**config.mk**
```make
export PLATFORM = ihp-sg13g2
export DESIGN_NAME = decode_stage
export DESIGN_NICKNAME = d
export VERILOG_FILES = /design/src/rtl/decode_stage.sv
export SDC_FILE = /design/constraint.sdc
export NUM_CORES = 1
export LEC_CHECK = 0
export BUFFER_PORTS_ARGS = -buffer_cell sg13g2_buf_2
export CAP_MARGIN = 25
export CORE_UTILIZATION = 53
export CTS_CLUSTER_DIAMETER = 80
export DETAILED_ROUTE_END_ITERATION = 6
export HOLD_SLACK_MARGIN = 0.15
export PLACE_DENSITY = 0.95
export SLEW_MARGIN = 20
export SYNTH_ARGS = -nofsm -noshare
export SYNTH_HDL_FRONTEND = slang
export SYNTH_SLANG_ARGS = --single-unit
```
**constraint.sdc**
```tcl
create_clock -name clk -period 2.8 [get_ports clk]
set_input_delay 0.42 -clock clk [delete_from_list [all_inputs] [get_ports clk]]
set_output_delay 0.42 -clock clk [all_outputs]
set_load 0.03 [all_outputs]
```
**src/rtl/decode_stage.sv**
```systemverilog
// decode_stage: decode / operand-fetch stage feeding execute.
// Drives the register file read ports, tracks pending destination writes in
// a per-register scoreboard, stalls on read-after-write hazards and presents
// decoded operands through a registered valid/ready output.
// Optional feature macro: BYPASS_EN (forward same-cycle writeback data to a
// blocked source instead of waiting one more cycle for the register file).
module decode_stage #(
  parameter int NREGS       = 8,
  parameter int STALL_CNT_W = 16
) (
  input  logic                   clk,
  input  logic                   reset,
  input  logic                   in_valid,
  output logic                   in_ready,
  input  logic [15:0]            in_instr,
  input  logic [15:0]            in_pc,
  output logic                   rf_r_en1,
  output logic                   rf_r_en2,
  output logic [15:0]            rf_reg1,
  output logic [15:0]            rf_reg2,
  input  logic [15:0]            rf_r_data1,
  input  logic [15:0]            rf_r_data2,
  input  logic                   wb_valid,
  input  logic [2:0]             wb_rd,
  input  logic [15:0]            wb_data,
  output logic                   out_valid,
  input  logic                   out_ready,
  output logic [3:0]             out_opcode,
  output logic [2:0]             out_rd,
  output logic [15:0]            out_a,
  output logic [15:0]            out_b,
  output logic [15:0]            out_imm,
  output logic [15:0]            out_pc,
  output logic                   out_wr,
  output logic                   halted,
  output logic [STALL_CNT_W-1:0] stall_cycles
);

  typedef enum logic {
    S_RUN,
    S_HALTED
  } state_e;

  state_e                 state_q, state_d;
  logic                   out_valid_q, out_valid_d;
  logic [3:0]             out_opcode_q, out_opcode_d;
  logic [2:0]             out_rd_q, out_rd_d;
  logic [15:0]            out_a_q, out_a_d;
  logic [15:0]            out_b_q, out_b_d;
  logic [15:0]            out_imm_q, out_imm_d;
  logic [15:0]            out_pc_q, out_pc_d;
  logic                   out_wr_q, out_wr_d;
  logic [NREGS-1:0]       pending_q, pending_d;
  logic [STALL_CNT_W-1:0] stall_q, stall_d;

  logic [3:0]  opcode;
  logic [2:0]  rd, rs1, rs2;
  logic [5:0]  imm6;
  logic        is_r, is_i, is_halt, use1, use2, dec_wr;
  logic        byp1, byp2, blk1, blk2, blocked, capture;
  logic [15:0] opnd1, opnd2;

  // Field extraction and opcode classification of the incoming instruction.
  always_comb begin
    opcode  = in_instr[15:12];
    rd      = in_instr[11:9];
    rs1     = in_instr[8:6];
    rs2     = in_instr[5:3];
    imm6    = in_instr[5:0];
    is_halt = (opcode == 4'hF);
    is_r    = !opcode[3];
    is_i    = opcode[3] && !is_halt;
    use1    = is_r || is_i;
    use2    = is_r;
    dec_wr  = !(opcode == 4'h7 || opcode == 4'hE || is_halt) && (rd != 3'd0);
  end

`ifdef BYPASS_EN
  // A source retiring this cycle is forwarded from the writeback bus.
  always_comb begin
    byp1 = wb_valid && (wb_rd == rs1);
    byp2 = wb_valid && (wb_rd == rs2);
  end
`else
  // Without forwarding a pending source waits until the register file holds it.
  always_comb begin
    byp1 = 1'b0;
    byp2 = 1'b0;
  end
`endif

  // Read ports, hazard detection, operand selection and input handshake.
  always_comb begin
    rf_reg1  = {13'd0, rs1};
    rf_reg2  = {13'd0, rs2};
    rf_r_en1 = in_valid && use1;
    rf_r_en2 = in_valid && use2;
    blk1     = use1 && (rs1 != 3'd0) && pending_q[rs1] && !byp1;
    blk2     = use2 && (rs2 != 3'd0) && pending_q[rs2] && !byp2;
    blocked  = blk1 || blk2;
    opnd1    = (rs1 == 3'd0) ? '0 : (byp1 ? wb_data : rf_r_data1);
    opnd2    = (rs2 == 3'd0) ? '0 : (byp2 ? wb_data : rf_r_data2);
    in_ready = (state_q == S_RUN) && !blocked && (!out_valid_q || out_ready);
    capture  = in_valid && in_ready;
    halted   = (state_q == S_HALTED);
  end

  // Next-state: output register, scoreboard, run/halt FSM and stall counter.
  always_comb begin
    state_d      = state_q;
    out_valid_d  = out_valid_q;
    out_opcode_d = out_opcode_q;
    out_rd_d     = out_rd_q;
    out_a_d      = out_a_q;
    out_b_d      = out_b_q;
    out_imm_d    = out_imm_q;
    out_pc_d     = out_pc_q;
    out_wr_d     = out_wr_q;
    pending_d    = pending_q;
    stall_d      = stall_q;

    if (capture) begin
      out_valid_d  = 1'b1;
      out_opcode_d = opcode;
      out_rd_d     = rd;
      out_a_d      = use1 ? opnd1 : '0;
      out_b_d      = use2 ? opnd2 : '0;
      out_imm_d    = is_i ? {{10{imm6[5]}}, imm6} : '0;
      out_pc_d     = in_pc;
      out_wr_d     = dec_wr;
    end else if (out_valid_q && out_ready) begin
      out_valid_d = 1'b0;
    end

    // Clear first so a same-cycle set of the same register takes priority.
    if (wb_valid) pending_d[wb_rd] = 1'b0;
    if (capture && dec_wr) pending_d[rd] = 1'b1;
    pending_d[0] = 1'b0;

    if (state_q == S_RUN && capture && is_halt) state_d = S_HALTED;

    if (in_valid && blocked && stall_q != '1) stall_d = stall_q + STALL_CNT_W'(1);
  end

  // State registers with synchronous reset.
  always_ff @(posedge clk) begin
    if (reset) begin
      state_q      <= S_RUN;
      out_valid_q  <= 1'b0;
      out_opcode_q <= '0;
      out_rd_q     <= '0;
      out_a_q      <= '0;
      out_b_q      <= '0;
      out_imm_q    <= '0;
      out_pc_q     <= '0;
      out_wr_q     <= 1'b0;
      pending_q    <= '0;
      stall_q      <= '0;
    end else begin
      state_q      <= state_d;
      out_valid_q  <= out_valid_d;
      out_opcode_q <= out_opcode_d;
      out_rd_q     <= out_rd_d;
      out_a_q      <= out_a_d;
      out_b_q      <= out_b_d;
      out_imm_q    <= out_imm_d;
      out_pc_q     <= out_pc_d;
      out_wr_q     <= out_wr_d;
      pending_q    <= pending_d;
      stall_q      <= stall_d;
    end
  end

  // Registered outputs.
  always_comb begin
    out_valid    = out_valid_q;
    out_opcode   = out_opcode_q;
    out_rd       = out_rd_q;
    out_a        = out_a_q;
    out_b        = out_b_q;
    out_imm      = out_imm_q;
    out_pc       = out_pc_q;
    out_wr       = out_wr_q;
    stall_cycles = stall_q;
  end

endmodule

```
Word-level counts from Yosys, hierarchy flattened
Index checks and enable logic that the tools add are counted.
{"block": "totals", "regBits": 98, "latchBits": 0, "mem_bits_rw": 0, "romBits": 0, "in_bits": 88, "output_inout_bits": 125, "wordCells": 79, "memories": 0}
{"block": "classes", "n_addsub": 1, "multipliers": 0, "div_mod_pow": 0, "n_lt_le_gt_ge": 6, "eq_ne": 4, "shifts": 0, "n_mux": 17, "bitwise": 4, "n_reduce_logical": 35}
{"op": "$mux W16", "n": 5}
{"op": "$logic_and A1 B1 Y1", "n": 19}
{"op": "$add A16 B1 Y16 const B", "n": 1}
{"op": "$lt A3 B4 Y1 const B", "n": 4}
{"op": "$mux W8", "n": 2}
{"op": "$ne A16 B16 Y1 const B", "n": 1}
{"op": "$reduce_bool A3 Y1", "n": 3}
{"op": "$and A8 B8 Y8", "n": 1}
{"op": "$eq A4 B4 Y1 const B", "n": 2}
{"op": "$not A8 Y8", "n": 1}
{"op": "$or A8 B8 Y8", "n": 1}
{"op": "$bmux W1 S3", "n": 2}
{"op": "$demux W1 S3", "n": 2}
{"op": "$ge A3 B1 Y1 const B", "n": 2}
{"op": "$logic_not A3 Y1", "n": 2}
{"op": "$mux W1", "n": 6}
{"op": "$logic_not A1 Y1", "n": 5}
{"op": "$logic_or A1 B1 Y1", "n": 5}
{"op": "$eq A4 B3 Y1 const B", "n": 1}
{"op": "$reduce_bool A2 Y1", "n": 1}
{"op": "$not A1 Y1", "n": 1}

Longest topological paths before layout
Gate-level depths: netlist (run 1).
{"block": "depth", "ltp_word": 13, "ltp_mapped": 10, "mapped_depth_nobuf": 6}

Worst setup path before layout (run 1)
OpenSTA, ideal clock, no wires.
{"block": "synth_timing", "path_type": "input to register", "start": "input port in_instr[6]", "end": "register out_a_q[0], in the netlist out_a[0]", "setup_time_ns": 0.127, "arrival_time_ns": 1.425, "required_time_ns": 2.673, "path_slack_ns": 1.248, "path_stages": 10, "n_path_buf": 4, "path_cell_list": "mux2_1 > a221oi_1 > or4_1 > buf_4 > and4_1 > buf_8 > buf_16 > buf_8 > nand3_1 > o21ai_1"}
{"block": "synth_between", "elab_chain_len": 8, "elab_cells_between_ends": 13, "cone_classes": "mux (4); reduce/logical (9)"}
{"item": "from (decl)", "line_no": "15", "source": "input logic [15:0] in_instr,"}
{"item": "$bmux W1 S3 or $reduce_bool A3 Y1 (tied branches)", "line_no": "98", "source": "blk1 = use1 && (rs1 != 3'd0) && pending_q[rs1] && !byp1;"}
{"item": "$mux W1 (not written as such) or $logic_and A1 B1 Y1 (tied branches)", "line_no": "98"}
{"item": "$logic_and A1 B1 Y1", "line_no": "98"}
{"item": "$logic_or A1 B1 Y1", "line_no": "100", "source": "blocked = blk1 || blk2;"}
{"item": "$logic_not A1 Y1", "line_no": "103", "source": "in_ready = (state_q == S_RUN) && !blocked && (!out_valid_q || out_ready);"}
{"item": "$logic_and A1 B1 Y1 (2 in a row)", "line_no": "103"}
{"item": "$logic_and A1 B1 Y1", "line_no": "104", "source": "capture = in_valid && in_ready;"}
{"item": "to (signal assigned)", "line_no": "164", "source": "out_a_q <= out_a_d;"}
{"item": "to (decl)", "line_no": "48", "source": "logic [15:0] out_a_q, out_a_d;"}
Parallel ways exist; a longest one is shown, timed or not. The select of a mux whose other input is x is not followed.
A chain may end at the register's enable or synchronous reset.

Worst setup path after layout (run 1)
{"block": "layout_timing", "start": "input port in_instr[6]", "end": "output port in_ready"}
{"block": "layout_between", "elab_chain_len": 7, "elab_cells_between_ends": 9, "cone_classes": "mux (2); reduce/logical (7)"}
{"item": "$bmux W1 S3 or $reduce_bool A3 Y1 (tied branches)", "line_no": "98"}
{"item": "$mux W1 (not written as such) or $logic_and A1 B1 Y1 (tied branches)", "line_no": "98"}
{"item": "$logic_and A1 B1 Y1 (*)", "line_no": "98"}
{"item": "$logic_or A1 B1 Y1 (*)", "line_no": "100"}
{"item": "$logic_not A1 Y1 (*)", "line_no": "103"}
{"item": "$logic_and A1 B1 Y1 (*) (2 in a row)", "line_no": "103"}
{"item": "to (decl)", "line_no": "14", "source": "output logic in_ready,"}
Every way passes the cells marked *; elsewhere a longest branch is shown, timed or not. The select of a mux whose other input is x is not followed.

==> out/results.ini, run 1 <==
[timing]
slew_viol_final=0
min_period_ns=1.740
finalSetupViolCount=0
relSlewSlack_pct=86.13
fmax_mhz=574.6
finClkSkew_ns=0.004702
rsz0062_at_grt=no
drv_fanout=1
fin_crit_sh_pct=62.16
setup_slack_ns=1.060
finalHoldViolCount=0
worstMarginPinSlew_ns=0.3477
tns_ns=0

[global_routing]
antenna_found_initial=0
grt_max_degree=17
grt_overflow=0
grt_usage_pct=10.05
grt_pass1_vias=4137
grt_pass1_wl_um=29050

[pwr]
seq_power_share_pct=61.9
swShare_pct=19.51
p_int_mw=2.302
power.switching_mw=0.5580
p_comb_share_pct=11.5
power_leakage_nw=337.4
p_clk_share_pct=26.6
ir_drop_v=0.005681
p_per_area_mw_per_mm2=273.1

[yosys]
yosys-mux-area-fraction_pct=1.588
synth-xor-area-share_pct=0.3578
synthFlopType=dfrbpq_1
ys_ff_latch=87
synth_comb_area_leader=simple AND/OR/NAND/NOR gates
synth_area_per_cell_sq_um=16.39
synth-compound-area-share_pct=12.14
synthesis.area_sq_mm=0.008114
synthCells=495
yosys.cell_types.count=33
synth.yosys.warnings=1
synth-simple-area-share_pct=23.14
ys_seq_area_share_pct=52.53

[cts]
cts-resized-gates=0
htreeDepth=4
cts_setup_buffers=0
cts.reportedPaths.clkPinSlew_ns=0.04
clkLatencyLatePin_ns=0.33
clkSinkCount=87
cts_tree=done
cts-root-buf=buf_4
cts_made_buffers=17
hold_buffers=0
clk_path_buf_depth=2

[place]
place_congestion=0.5680
dp_hpwl_um=15780
numPortBuffers=170
dpl-instance-area_sq_mm=0.01004
place_ws_ns=0.7331
placed_cells=746

[worst_setup_path]
critPathMaxFanout=7
end_kind=output port
r2r_start=pending_q[5]$_SDFF_PP0_
start_kind=input pin
cp_cell_sequence=buf_2 -> mux2_1 -> a221oi_1 -> or4_1 -> and3_1 -> buf_2
regToRegEndpoint=out_b[6]$_SDFFE_PP0P_
worstSetupPathType=input pin to output port
arrival_ns=1.32
r2r_cells=9
crit_family=simple AND/OR/NAND/NOR gates
reg2reg_slack_ns=1.09
max_stage_delay_ns=0.21
cp_num_buf_inv=2
required_ns=2.38
cpMostUsedCell=buf_2
critPathSlowestCell=or4_1

[routing]
wl_per_cell_um=24.59
wl_um=18980
final_antenna_net_count=0
viasPerCell=5.278
drt-pass1-iter-count=4
vias=4075
drc=0
drt_iter0_drc=204

[run_status]
status=complete, but fails checks
violations=max-fanout violations

[min_path]
hp-start=rf_r_data2[10]
hold_path_class=input pin to flop
holdPathStages=3
holdPathEnd=out_b[10]$_SDFFE_PP0P_

[floorplanning]
dieArea_sq_mm=0.02520
die_h_um=158.7
core_area_sq_mm=0.01492
taps=0
io_pins=213
start_util_pct=54.38
die_w_um=158.7
fp-row-count=32

[cells_and_area]
drive_gt1_share_pct=24.87
syn_to_final_growth_pct=29.11
fin_area_sq_mm=0.01048
finalNetCount=853
diodes=0
post-route-util_pct=70.21
stdcell_count=772

[run]
max-cap-violations=0

-- synthesized netlist by cell type, drive strengths merged, types with 3 or more instances --
cell	count	area, sq um
and2	7	63.50
or3	3	38.10
a21oi	38	344.7
a221oi	5	72.58
dfrbpq	87	4262
a21o	9	114.3
nand4	4	43.55
o21ai	50	453.6
inv	14	76.20
nand2	51	377.4
nor3	8	79.83
nand3	50	453.6
nand3b	4	50.80
nand2b	46	422.8
buf	73	740.3
and3	3	38.10
nor2b	13	117.9
and4	5	72.58
nor2	12	87.09
mux2	5	90.72
-- worst reg2reg max path: cells and delay by family (launching register included) --
kind / cells / stage delay [ns]
multiplexers: 1 / 0.13
flip-flops: 1 / 0.21
AND/OR/NAND/NOR: 3 / 0.59
AO/OA/AOI/OAI: 2 / 0.20
buffers and inverters: 3 / 0.45
-- power groups by stage --
stage	Clock, mW	Sequential (mW)	Combinational (mW)
after floorplan	0	1.83	0.189
after global placement	0	1.78	0.314
after detailed placement	0	1.79	0.325
after CTS	0.776	1.77	0.326
after global routing	0.829	1.77	0.358
final	0.762	1.77	0.329
-- area by class of cell --
class,instances,area [sq um]
fill,729,4445
sequential,87,4262
multi-input combinational,319,3021
inverter,14,76.20
timing repair buffer,213,1856
clock buffer,17,391.9
tie,113,820.1
clock inverter,9,48.99
-- worst max-delay path by stage --
stage,start,to,slack (ns),cells past startpoint
finish,in_instr[6],in_ready,1.06,6
global route,pending_q[5]$_SDFF_PP0_,out_b[12]$_SDFFE_PP0P_,0.96,9
CTS,in_instr[6],in_ready,1.06,6
detailed placement,in_instr[6],out_a[3]$_SDFFE_PP0P_,0.73,10
global placement,in_instr[6],out_a[3]$_SDFFE_PP0P_,0.80,10
floorplan,in_instr[6],out_a[0]$_SDFFE_PP0P_,1.25,10
-- sequential cells by signal, summed over array words and instances, names as in the netlist --
signal,cells
out_imm,6
out_valid,1
out_pc,16
halted,1
out_wr,1
out_b,16
out_a,16
stall_cycles,16
pending_q,7
out_opcode,4
out_rd,3
-- per-stage QoR --
stage          hold WS [ns]  power (mW)
3_5_place_dp         0.2907       2.112
4_1_cts              0.2376       2.871
3_3_place_gp         0.2829       2.098
5_1_grt              0.2251       2.959
2_1_floorplan        0.2838       2.019
6_report             0.2526       2.861
-- cell usage in the layout, fill, tap and decap left out, drive strengths merged, types with 5 or more instances in the layout --
| master | n |
|---|---|
| a21o | 9 |
| a21oi | 38 |
| a221oi | 5 |
| and2 | 7 |
| and4 | 5 |
| buf | 230 |
| dfrbpq | 87 |
| inv | 23 |
| mux2 | 5 |
| nand2 | 51 |
| nand2b | 46 |
| nand3 | 50 |
| nor2 | 12 |
| nor2b | 13 |
| nor3 | 8 |
| o21ai | 50 |
| tiehi | 87 |
| tielo | 26 |
-- metal layers --
metal   GRT usage, %  routed length, um
Metal5             0                  0
Metal4        0.2853                829
Metal3         13.83               7403
Metal2         27.85              10750
-- kinds of logic after synthesis --
group / Yosys count
AOI/OAI and AO/OA: 102
xor gates and xnor gates: 2
buffers and inverters: 87
DFF: 87
muxes: 6
other: 2
and+or+nand+nor: 209
Note: power is estimated with default switching activity, not from simulation.
==> run 2: changes to the inputs <==
CORE_UTILIZATION = 45   (was 53)
PLACE_DENSITY = 0.88   (was 0.95)
clock period = 1.55 ns   (was 2.8 ns; I/O delays follow)
==> run 2 against run 1 <==
The flow still finishes with violations (max-fanout violations). Cell count is 10% higher. Combinational power is 140% higher. Register-to-register slack worse by 1.0 ns. First-iteration DRC count is 37% higher. Worst hold slack worse by 0.063 ns. Sequential power is 81% higher. Clock skew hardly changed. Die area is 14% higher. Setup slack worse by 0.99 ns. Via count is 9.8% higher. Non-clock buffer count is 80 higher. Largest power group unchanged. Highest routed layer is now Metal5.
==> out/results.ini, run 2 (synthesized netlist as in run 1, its figures left out) <==
[run_status]
status=complete, but fails checks
violations=max-fanout violations

[worst_setup_path]
critPathMaxFanout=5  ; -2
start_kind=input pin
arrival_ns=1.25  ; -0.07 ns
max_stage_delay_ns=0.35  ; +0.14 ns
end_kind=output port
cp_cell_sequence=dlygate4sd3_1 -> buf_2 -> nor2b_1 -> or3_1 -> buf_2 -> and3_1 -> buf_8
cpMostUsedCell=buf_2
worstSetupPathType=input pin to output port
critPathSlowestCell=dlygate4sd3_1
required_ns=1.32  ; -1.06 ns

[cells_and_area]
stdcell_count=852  ; +10%
finalNetCount=933  ; +9.4%
mostFrequentLayoutCell=buf_2
drive_gt1_share_pct=26.17  ; +1.3 points
final_cell_mix=buf_2 (182), tiehi (87), dfrbpq_1 (83)
post-route-util_pct=67.18  ; -3.0 points
syn_to_final_growth_pct=46.69
diodes=0  ; unchanged

[cts]
htreeDepth=4  ; unchanged
cts-root-buf=buf_4
cts.reportedPaths.clkPinSlew_ns=0.04  ; about the same
clkSinkCount=87  ; unchanged
cts_tree=done
cts_made_buffers=17  ; unchanged
clk_path_buf_depth=2  ; unchanged
clkLatencyLatePin_ns=0.33  ; about the same

[floorplanning]
start_util_pct=45.80  ; -8.6 points
fp-row-count=35  ; +9.4%
die_w_um=169.3  ; +6.6%
core_area_sq_mm=0.01772  ; +19%
io_pins=213  ; unchanged
die_h_um=169.3  ; +6.6%
dieArea_sq_mm=0.02866  ; +14%
taps=0  ; unchanged

[global_routing]
grt_max_degree=17  ; unchanged
grt_pass1_wl_um=31540  ; +8.6%
grt_pass1_vias=4392  ; +6.2%
grt_usage_pct=9.881  ; -0.17 points
grt_overflow=0  ; unchanged
antenna_found_initial=0  ; unchanged

[timing]
slew_viol_final=0  ; unchanged
fmax_mhz=674.9
drv_fanout=1  ; unchanged
relSlewSlack_pct=83.18  ; -3.0 points
finalSetupViolCount=0  ; unchanged
finalHoldViolCount=0  ; unchanged
fin_crit_sh_pct=95.59
finClkSkew_ns=0.004581  ; -0.0001206 ns
min_period_ns=1.482
worstMarginPinSlew_ns=0.4217  ; +0.07403 ns

[routing]
vias=4473  ; +9.8%
wl_um=21300  ; +12%
viasPerCell=5.250  ; -0.54%
drc=0  ; unchanged
wl_per_cell_um=25.00  ; +1.7%
drt-pass1-iter-count=5  ; +1
final_antenna_net_count=0  ; unchanged
drt_iter0_drc=279  ; +37%

[run]
max-cap-violations=0  ; unchanged

[pwr]
power_leakage_nw=459.2  ; +36%
totalPowerFinal_mw=5.373  ; +88%
ir_drop_v=0.004115  ; -28%
p_per_area_mw_per_mm2=451.4  ; +65%

[place]
placed_cells=762  ; +2.1%
dp_hpwl_um=15090  ; -4.4%
numPortBuffers=170  ; unchanged
place_congestion=0.5782  ; +1.8%

[min_path]
hold_path_class=input pin to flop

[run 2: cell type report]
type                            count  area (sq um)
Tie cell                          113         820.1
Inverter                           14         76.20
Fill cell                         832          5815
Multi-Input combinational cell    319          3021
Timing Repair Buffer              293          3275
Clock buffer                       17         391.9
Clock inverter                      9         48.99
Sequential cell                    87          4269
[run 2: timing repair]
action	CTS	global route
endpoints found under the setup margin	1	28
resized for setup	0	11
pin swaps	2	6
hold buffers	60	0
setup buffers	2	2
hold endpoints to repair	67	0
[run 2: final timing paths]
check,start,to,slack (ns),cells after the start
hold / removal,reset,pending_q[4]$_SDFF_PP0_,0.19,3
setup reg to reg,pending_q[7]$_SDFF_PP0_,out_a[0]$_SDFFE_PP0P_,0.08,10
setup / recovery,in_instr[5],in_ready,0.07,7
hold reg to reg,out_pc[4]$_SDFFE_PP0P_,out_pc[4]$_SDFFE_PP0P_,0.30,2
[run 2: layer usage]
layer | GRT usage [%] | wire length, um | vias up
Metal2 | 27.16 | 11930 | 2000
Metal5 | 0 | 3 | -
Metal4 | 0.3503 | 1049 | 2
Metal3 | 13.62 | 8319 | 160
Metal1 | - | - | 2311
[run 2: where the power goes]
group / internal, mW / switching [mW] / total [mW]
combinational: 0.357 / 0.432 / 0.789
sequential: 3.16 / 0.0371 / 3.20
clock: 0.795 / 0.590 / 1.39
total: 4.31 / 1.06 / 5.37
[run 2: critical path, delay by kind of cell]
kind,cells,cell delay (ns)
buf+inv,4,0.63
simple gates,3,0.38
[run 2: per-stage QoR]
step | area, sq um | setup WS, ns | setup TNS (ns) | hold WS, ns
6_report | 11900 | 0.06831 | 0 | 0.1900
5_1_grt | 11900 | -0.004890 | -0.009517 | 0.1697
4_1_cts | 11860 | 0.01182 | 0 | 0.1722
3_5_place_dp | 10420 | -0.04995 | -0.6967 | 0.2894
3_3_place_gp | 10420 | -0.01322 | -0.07602 | 0.2820
2_1_floorplan | 8920 | 0.1855 | 0 | 0.2838
==> run 3: changes to the inputs <==
CORE_UTILIZATION = 49   (was 45)
PLACE_DENSITY = 0.82   (was 0.88)
clock period = 1.4 ns   (was 1.55 ns; I/O delays follow)
==> run 3 against run 2 <==
The run ends with max-fanout violations, negative setup slack unresolved. Worst hold slack lost 0.032 ns. Count of clock-buffer cells in the layout did not move. Setup slack lost 0.17 ns. First-iteration DRC count down 16%. Global-route usage grew 1.1 points. Via count up 7.2%. Die area fell by 6.5%. Largest power group unchanged. Highest routed layer is now Metal4.
==> out/results.ini, run 3 (synthesized netlist as in run 1, its figures left out) <==
[floorplanning]
start_util_pct=50.75  ; +5.0 points
dieArea_sq_mm=0.02679  ; -6.5%
core_area_sq_mm=0.01599  ; -9.8%
fp-row-count=33  ; -5.7%
io_pins=213  ; unchanged
die_w_um=163.7  ; -3.3%
taps=0  ; unchanged
die_h_um=163.7  ; -3.3%

[cells_and_area]
post-route-util_pct=79.90  ; +13 points
fin_area_sq_mm=0.01277  ; +7.3%
stdcell_count=890  ; +4.5%
diodes=0  ; unchanged
syn_to_final_growth_pct=57.42
drive_gt1_share_pct=31.01  ; +4.8 points
finalNetCount=971  ; +4.1%
fillCellCount=606  ; -27%
final_cell_mix=buf_2 (188), tiehi (87), dfrbpq_1 (82)
mostFrequentLayoutCell=buf_2

[timing]
tns_ns=-1.219  ; -1.219 ns
rsz0062_at_grt=yes
min_period_ns=1.503
finClkSkew_ns=0.008255  ; +0.003674 ns
finalSetupViolCount=38  ; +38
finalHoldViolCount=0  ; unchanged
relSlewSlack_pct=83.26  ; about the same
drv_fanout=1  ; unchanged
worstMarginPinSlew_ns=0.4197  ; -0.002012 ns
slew_viol_final=0  ; unchanged
setup_slack_ns=-0.1032  ; -0.1715 ns
fin_crit_sh_pct=107.4
holdWs_ns=0.1577  ; -0.03223 ns
fmax_mhz=665.3

[global_routing]
grt_overflow=0  ; unchanged
grt_max_degree=17  ; unchanged
grt_pass1_wl_um=33070  ; +4.9%
grt_usage_pct=10.95  ; +1.1 points
grt_pass1_vias=4681  ; +6.6%
antenna_found_initial=0  ; unchanged

[place]
numPortBuffers=170  ; unchanged
dpl-instance-area_sq_mm=0.01057  ; +1.4%
place_ws_ns=-0.1915  ; -0.1416 ns
placed_cells=787  ; +3.3%
place_congestion=0.5745  ; -0.64%
dp_hpwl_um=16040  ; +6.3%

[pwr]
p_per_area_mw_per_mm2=480.3  ; +6.4%
power_leakage_nw=321.3  ; -30%
totalPowerFinal_mw=6.135  ; +14%
ir_drop_v=0.006347  ; +54%

[routing]
vias=4793  ; +7.2%
drc=0  ; unchanged
drt_iter0_drc=234  ; -16%
wl_per_cell_um=26.21  ; +4.8%
viasPerCell=5.385  ; +2.6%
drt-pass1-iter-count=5  ; unchanged
final_antenna_net_count=0  ; unchanged
wl_um=23330  ; +9.5%

[cts]
clkLatencyLatePin_ns=0.34  ; about the same
cts_made_buffers=17  ; unchanged
cts-root-buf=buf_4
htreeDepth=4  ; unchanged
clkSinkCount=87  ; unchanged
cts.reportedPaths.clkPinSlew_ns=0.03  ; about the same
clk_path_buf_depth=2  ; unchanged
cts_tree=done

[worst_setup_path]
critPathMaxFanout=3  ; -2
cp_num_buf_inv=3  ; -1
required_ns=1.19  ; -0.13 ns
start_kind=flop
critPathSlowestCell=dfrbpq_2
crit_family=simple AND/OR/NAND/NOR gates
arrival_ns=1.29  ; +0.04 ns
max_stage_delay_ns=0.19  ; -0.16 ns
worstSetupPathType=flop to output port
cp_cell_sequence=mux2_1 -> a221oi_1 -> or3_1 -> buf_2 -> buf_2 -> and3_1 -> buf_8
end_kind=output port
cpMostUsedCell=buf_2

[run_status]
violations=max-fanout violations, negative setup slack
status=complete, but fails checks

[run]
max-cap-violations=0  ; unchanged

[min_path]
hold_path_class=input pin to flop

[run 3: worst min-delay path, delay by kind of cell]
family | cells | cell delay [ns]
buffers and inverters | 2 | 0.17
AOI/OAI and AO/OA | 1 | 0.04
and+or+nand+nor | 1 | 0.04
[run 3: power by group]
group / total, mW / switching, mW / internal, mW
logic: 1.06 / 0.530 / 0.525
clock network: 1.54 / 0.658 / 0.881
registers: 3.54 / 0.0407 / 3.50
[run 3: path summary, 6_finish.rpt]
check	end	cells after the start	slack [ns]	start
max	in_ready	7	-0.10	pending_q[3]$_SDFF_PP0_
min	out_imm[3]$_SDFFE_PP0P_	4	0.16	in_instr[3]
max reg2reg	stall_cycles[13]$_SDFFE_PP0P_	11	-0.08	pending_q[3]$_SDFF_PP0_
min reg2reg	halted$_SDFFE_PP0P_	2	0.30	halted$_SDFFE_PP0P_
[run 3: cell type report]
class | instances | area [sq um] | share of cell area, %
Timing Repair Buffer | 331 | 4006 | 31.36
Sequential cell | 87 | 4271 | 33.44
Tie cell | 113 | 820.1 | 6.420
Clock buffer | 17 | 391.9 | 3.068
Multi-Input combinational cell | 319 | 3159 | 24.73
Inverter | 14 | 76.20 | 0.5966
Clock inverter | 9 | 48.99 | 0.3835
[run 3: metal layers]
| layer | vias to the layer above | GRT usage, % | routed length, um |
|---|---|---|---|
| Metal1 | 2377 | - | - |
| Metal2 | 2211 | 30.57 | 13080 |
| Metal3 | 205 | 14.59 | 8742 |
| Metal4 | 0 | 0.5308 | 1503 |
| Metal5 | - | 0 | 0 |
[run 3: what timing repair did]
item / in CTS / in global routing
setup buffers: 8 / 13
hold endpoints to repair: 66 / 0
pin swaps: 21 / 61
hold buffers: 59 / 0
endpoints found under the setup margin: 30 / 57
gates resized for setup: 11 / 85
